## config.mk

```make
export PLATFORM = ihp-sg13g2
export DESIGN_NAME = dl_rr_arb4
export DESIGN_NICKNAME = d
export VERILOG_FILES = /design/src/rtl/dl_rr_arb4.sv
export SDC_FILE = /design/constraint.sdc
export NUM_CORES = 1
export LEC_CHECK = 0
export ABC_AREA = 1
export BUFFER_PORTS_ARGS = -buffer_cell sg13g2_buf_4
export CORE_MARGIN = 20
export CORE_UTILIZATION = 40
export CTS_BUF_LIST = sg13g2_buf_2
export DETAILED_ROUTE_END_ITERATION = 16
export GPL_ROUTABILITY_DRIVEN = 0
export GPL_TIMING_DRIVEN = 0
export PLACE_DENSITY_LB_ADDON = 0.12
export SLEW_MARGIN = 20
export SYNTH_ARGS = -nofsm -noshare
export SYNTH_HDL_FRONTEND = slang
export SYNTH_SLANG_ARGS = --single-unit
```

## constraint.sdc

```tcl
create_clock -name clk -period 3.2 [get_ports clk]
set_input_delay 0.8 -clock clk [delete_from_list [all_inputs] [get_ports clk]]
set_output_delay 0.8 -clock clk [all_outputs]
set_load 0.02 [all_outputs]
```

## src/rtl/dl_rr_arb4.sv

```systemverilog
// Four-requester round-robin arbiter feeding a single-entry registered output stage.
// Rotating priority starts at prio_q; the winner's payload loads whenever the stage is empty or draining.
module dl_rr_arb4 #(
  parameter int NUM_BITS = 32
) (
  input  logic                clk,
  input  logic                rst_n,
  input  logic [3:0]          req_val,
  input  logic [NUM_BITS-1:0] req_data0,
  input  logic [NUM_BITS-1:0] req_data1,
  input  logic [NUM_BITS-1:0] req_data2,
  input  logic [NUM_BITS-1:0] req_data3,
  output logic [3:0]          req_rdy,
  output logic                out_val,
  output logic [NUM_BITS-1:0] out_data,
  output logic [1:0]          out_src,
  input  logic                out_rdy
);

  logic                out_val_q,  out_val_d;
  logic [NUM_BITS-1:0] out_data_q, out_data_d;
  logic [1:0]          out_src_q,  out_src_d;
  logic [1:0]          prio_q,     prio_d;

  logic                load_en;
  logic                any_req;
  logic [1:0]          winner;
  logic [NUM_BITS-1:0] win_data;

  assign load_en = !out_val_q || out_rdy;
  assign any_req = |req_val;

  // Scan upward from prio_q, wrapping mod 4; the first valid requester wins.
  always_comb begin
    logic       found;
    logic [1:0] idx;
    // NOTE: every variable gets a default before any branch so no latch is inferred.
    winner = prio_q;
    found  = 1'b0;
    idx    = prio_q;
    for (int k = 0; k < 4; k++) begin
      idx = prio_q + 2'(k);
      if (!found && req_val[idx]) begin
        winner = idx;
        found  = 1'b1;
      end
    end
  end

  always_comb begin
    case (winner)
      2'd0:    win_data = req_data0;
      2'd1:    win_data = req_data1;
      2'd2:    win_data = req_data2;
      default: win_data = req_data3;
    endcase
  end

  assign req_rdy = (load_en && any_req) ? (4'b0001 << winner) : 4'b0000;

  always_comb begin
    out_val_d  = out_val_q;
    out_data_d = out_data_q;
    out_src_d  = out_src_q;
    prio_d     = prio_q;
    if (load_en) begin
      out_val_d = any_req;
      if (any_req) begin
        out_data_d = win_data;
        out_src_d  = winner;
        prio_d     = winner + 2'd1;
      end
    end
  end

  // NOTE: sequential state uses non-blocking assignments so all flops update from pre-edge values.
  always_ff @(posedge clk or negedge rst_n) begin
    if (!rst_n) begin
      out_val_q  <= 1'b0;
      out_data_q <= '0;
      out_src_q  <= 2'd0;
      prio_q     <= 2'd0;
    end else begin
      out_val_q  <= out_val_d;
      out_data_q <= out_data_d;
      out_src_q  <= out_src_d;
      prio_q     <= prio_d;
    end
  end

  assign out_val  = out_val_q;
  assign out_data = out_data_q;
  assign out_src  = out_src_q;

endmodule
```

==> results.md <==
* Status: finished clean
* Initial DRC Count at 225
* WHS at between 0.3 and 0.4 ns
* Mux contribution to synthesized area at 0.00323
* Reported max-cap violation count at 0
* Ant diodes at 0
* Post-layout nets at approximately 800
* Reg2reg setup slack at around 1 ns
* Total CTS buffers at 9
* XOR/XNOR Fraction of Synth Area at 0.00517
* Final period util at 0.956
* Startpoint types: input port
* Crit-path leading delay family: simple AND/OR/NAND/NOR gates
* Post-route minimum period at roughly 3.1 ns
* R2R depth at 18
* Core Area at ~13,000 um^2
* Worst reg2reg path startpoint: prio_q[0]
* Vias at 3,836
* Die Wd at 158 um
* Cells along the critical path: buf_4 -> nand2_1 -> nand2_1 -> nand2_1 -> nand2_1 -> nor2_2 -> nand2_2 -> nand3_1 -> nand2_2 -> buf_8 -> buf_2 -> buf_2 -> buf_2 -> nor2_2 -> inv_1 -> nor2_1 -> buf_4
* Port buffer count at about 170
* Clock Tree Buf Depth at 2
* Final hold violations at 0
* Largest family of logic cells by synthesized area: simple AND/OR/NAND/NOR gates
* Synth warn at 1
* Clk sinks at 37
* DR WL/cell at 29.8 um
* Crit path buffers/inverters at 7
* Total grt overflow at 0
* First-pass GRT wire length at around 30 mm
* Root Buffer: buf_2
* Flop and latch count out of synthesis at 37
* CP endpoint kind: output port
* Die area at roughly 25,000 um^2
* Clock Pin Slew Worst Setup and Hold Paths at 0.07 ns
* # DRC at 0
* CP endpoint: req_rdy[0]
* Vias in the first global route at 4,039
* Max-fanout violation count at 0
* Syn_nets at 577
* Compound-Gate Fraction of Synth Area at 0.0200
* I/O Pins at 174
* Post-synth top area share at 0.323
* Most common cell on crit path: nand2_1
* Critical path class: input port to output port
* Largest net degree at the start of global routing at 9
* Worst Path Required at 2.40 ns
* Area leader, netlist: dfrbpq_1
* Area of the multi-input gates at about 3200 um^2
* Critical Path Start: req_val[3]
* R2R Path End: out_data[11]
* Post-synthesis simple-gate area fraction at 0.545
* CP max stage cell: buf_2
* Clk Latency, worst-skew pair at 0.26 ns
* Gate Count Post-Synth at about 440
* Die H at about 160 um
* Fillers at 735
* Tightest Pin Transition at roughly 0.28 ns
* ANT nets after route at 0
* Share of cells above drive strength 1 at 0.364
* Synth-to-Final Area Change at 52.4%
* First-pass DRT Iterations at 4
* Post-Syn Area per Cell at between 10 and 15 um^2
* Initial antenna violation count at 0
* # rows at 30
* Post-DP HPWL at 17.0 mm
* Number of cells on the critical path at 17
* N_taps at 0
* H-tree lvl count at 3
* Hold_buf cts at 0
* Largest cells by area after synthesis: dfrbpq_1, nand3_1, nor2b_1
* Critical path peak fanout at 8
* Setup Viol. Count Final at 0
* Register area at 1810 um^2
* CP arrival at roughly 2.3 ns
* Maximum clock rate at approximately 330 MHz
* Clk_skew at about 0.0056 ns
* Vias/cell at between 5 and 6
* Mapped cell area at ~5600 um^2
* Final Util at 0.639
* Rel. slew slack at 0.889
* Synth unique cells at 23
* Crit-path max cell delay at around 0.14 ns
* CTS tree: done
* GRT Total Usage at 0.107
* WL final at roughly 20 mm
* RSZ-0062 raised after global routing: no
* Seq/Total Area, Yosys at 0.323
* Final Slew Violations at 0
* Worst hold-check path type: flip-flop to flip-flop
* Initial Util at 0.419
==> cell usage after synthesis <==
master    instances
o21ai_1           9
nand2_1          31
inv_1            14
nor2_1           40
buf_4             9
xor2_1            1
inv_2             2
a21o_1            1
dfrbpq_1         37
buf_2            11
buf_8             7
xnor2_1           1
nand4_1          39
nand2b_1         32
buf_1            13
a21oi_1           2
mux2_1            1
nand3_1         101
nand2_2           6
nor2b_1          62
nor2_2            2
nor2b_2          20
nor4_1            1
==> cell type report <==
cell class	instances	area share
Buffer	40	0.0573
Clock inverter	3	0.00191
Sequential cell	37	0.212
Multi-Input combinational cell	349	0.377
Timing Repair Buffer	217	0.331
Clock buffer	9	0.00954
Inverter	16	0.0106
==> placed cells by master (no fill, tap or decap) <==
cell type	synthesis	final
buf_2	11	23
a21oi_1	2	2
a21o_1	1	1
inv_1	14	17
xor2_1	1	1
nor2_1	40	39
nor2b_2	20	20
buf_1	13	54
buf_8	7	7
nand2_2	6	7
nor2b_1	62	62
inv_2	2	2
mux2_1	1	1
o21ai_1	9	9
nor4_1	1	1
nand2b_1	32	32
nand3_1	101	101
dfrbpq_1	37	37
nor2_2	2	3
buf_4	9	182
nand4_1	39	39
xnor2_1	1	1
nand2_1	31	30
==> worst min-delay path: cells and delay by family, from the launching register on <==
family	cells	cell delay (ns)
buffers and inverters	1	0.04
AOI/OAI and AO/OA	1	0.05
DFF	1	0.20
==> how the worst min path moves through the flow <==
stage                     startpoint    endpoint  slack [ns]  depth (start not counted)
after floorplan           out_src[0]  out_src[0]        0.33                          2
after global placement    out_src[0]  out_src[0]        0.28                          2
after detailed placement  out_src[0]  out_src[0]        0.29                          2
after CTS                 out_src[0]  out_src[0]        0.31                          2
after global routing      out_src[0]  out_src[0]        0.33                          2
final                     out_src[0]  out_src[0]        0.31                          2
==> cells by family (layout without fill, tap and decap cells) <==
family | Yosys count | in the layout
compound gates | 12 | 12
xor+xnor | 2 | 2
buf+inv | 56 | 285
flops | 37 | 37
mux | 1 | 1
simple gates | 334 | 334
==> metal layers <==
metal   vias up  GRT usage  routed length (um)  share of wire
Metal1     1975          -                   -              -
Metal2     1753      0.254                9960           0.50
Metal3      104      0.181                9410           0.47
Metal4        4          0                 633          0.032
Metal5        -          0                  12        0.00060
==> per-stage QoR <==
step / setup slack [ns] / setup TNS [ns] / instances / cell area [um^2]
finish: 0.140 / 0 / 671 / 8550
global route: 0.0285 / 0 / 671 / 8550
CTS: 0.0125 / 0 / 667 / 8510
detailed placement: -0.0535 / -0.0535 / 655 / 8420
global placement: 0.356 / 0 / 615 / 8120
floorplan: 0.610 / 0 / 442 / 5610
==> what timing repair did <==
action | in CTS | in global routing
cloned | 0 | 0
setup buffers | 0 | 4
pin swaps | 0 | 1
resized for setup | 1 | 4
endpoints found under the setup margin | 1 | 2
==> sequential cells by signal (all words and copies together), names as in the netlist <==
register  flops
prio_q        2
out_val       1
out_src       2
out_data     32
Power is not shown: default switching activity piles up to over one toggle a cycle in this logic, so the estimate is an artifact.
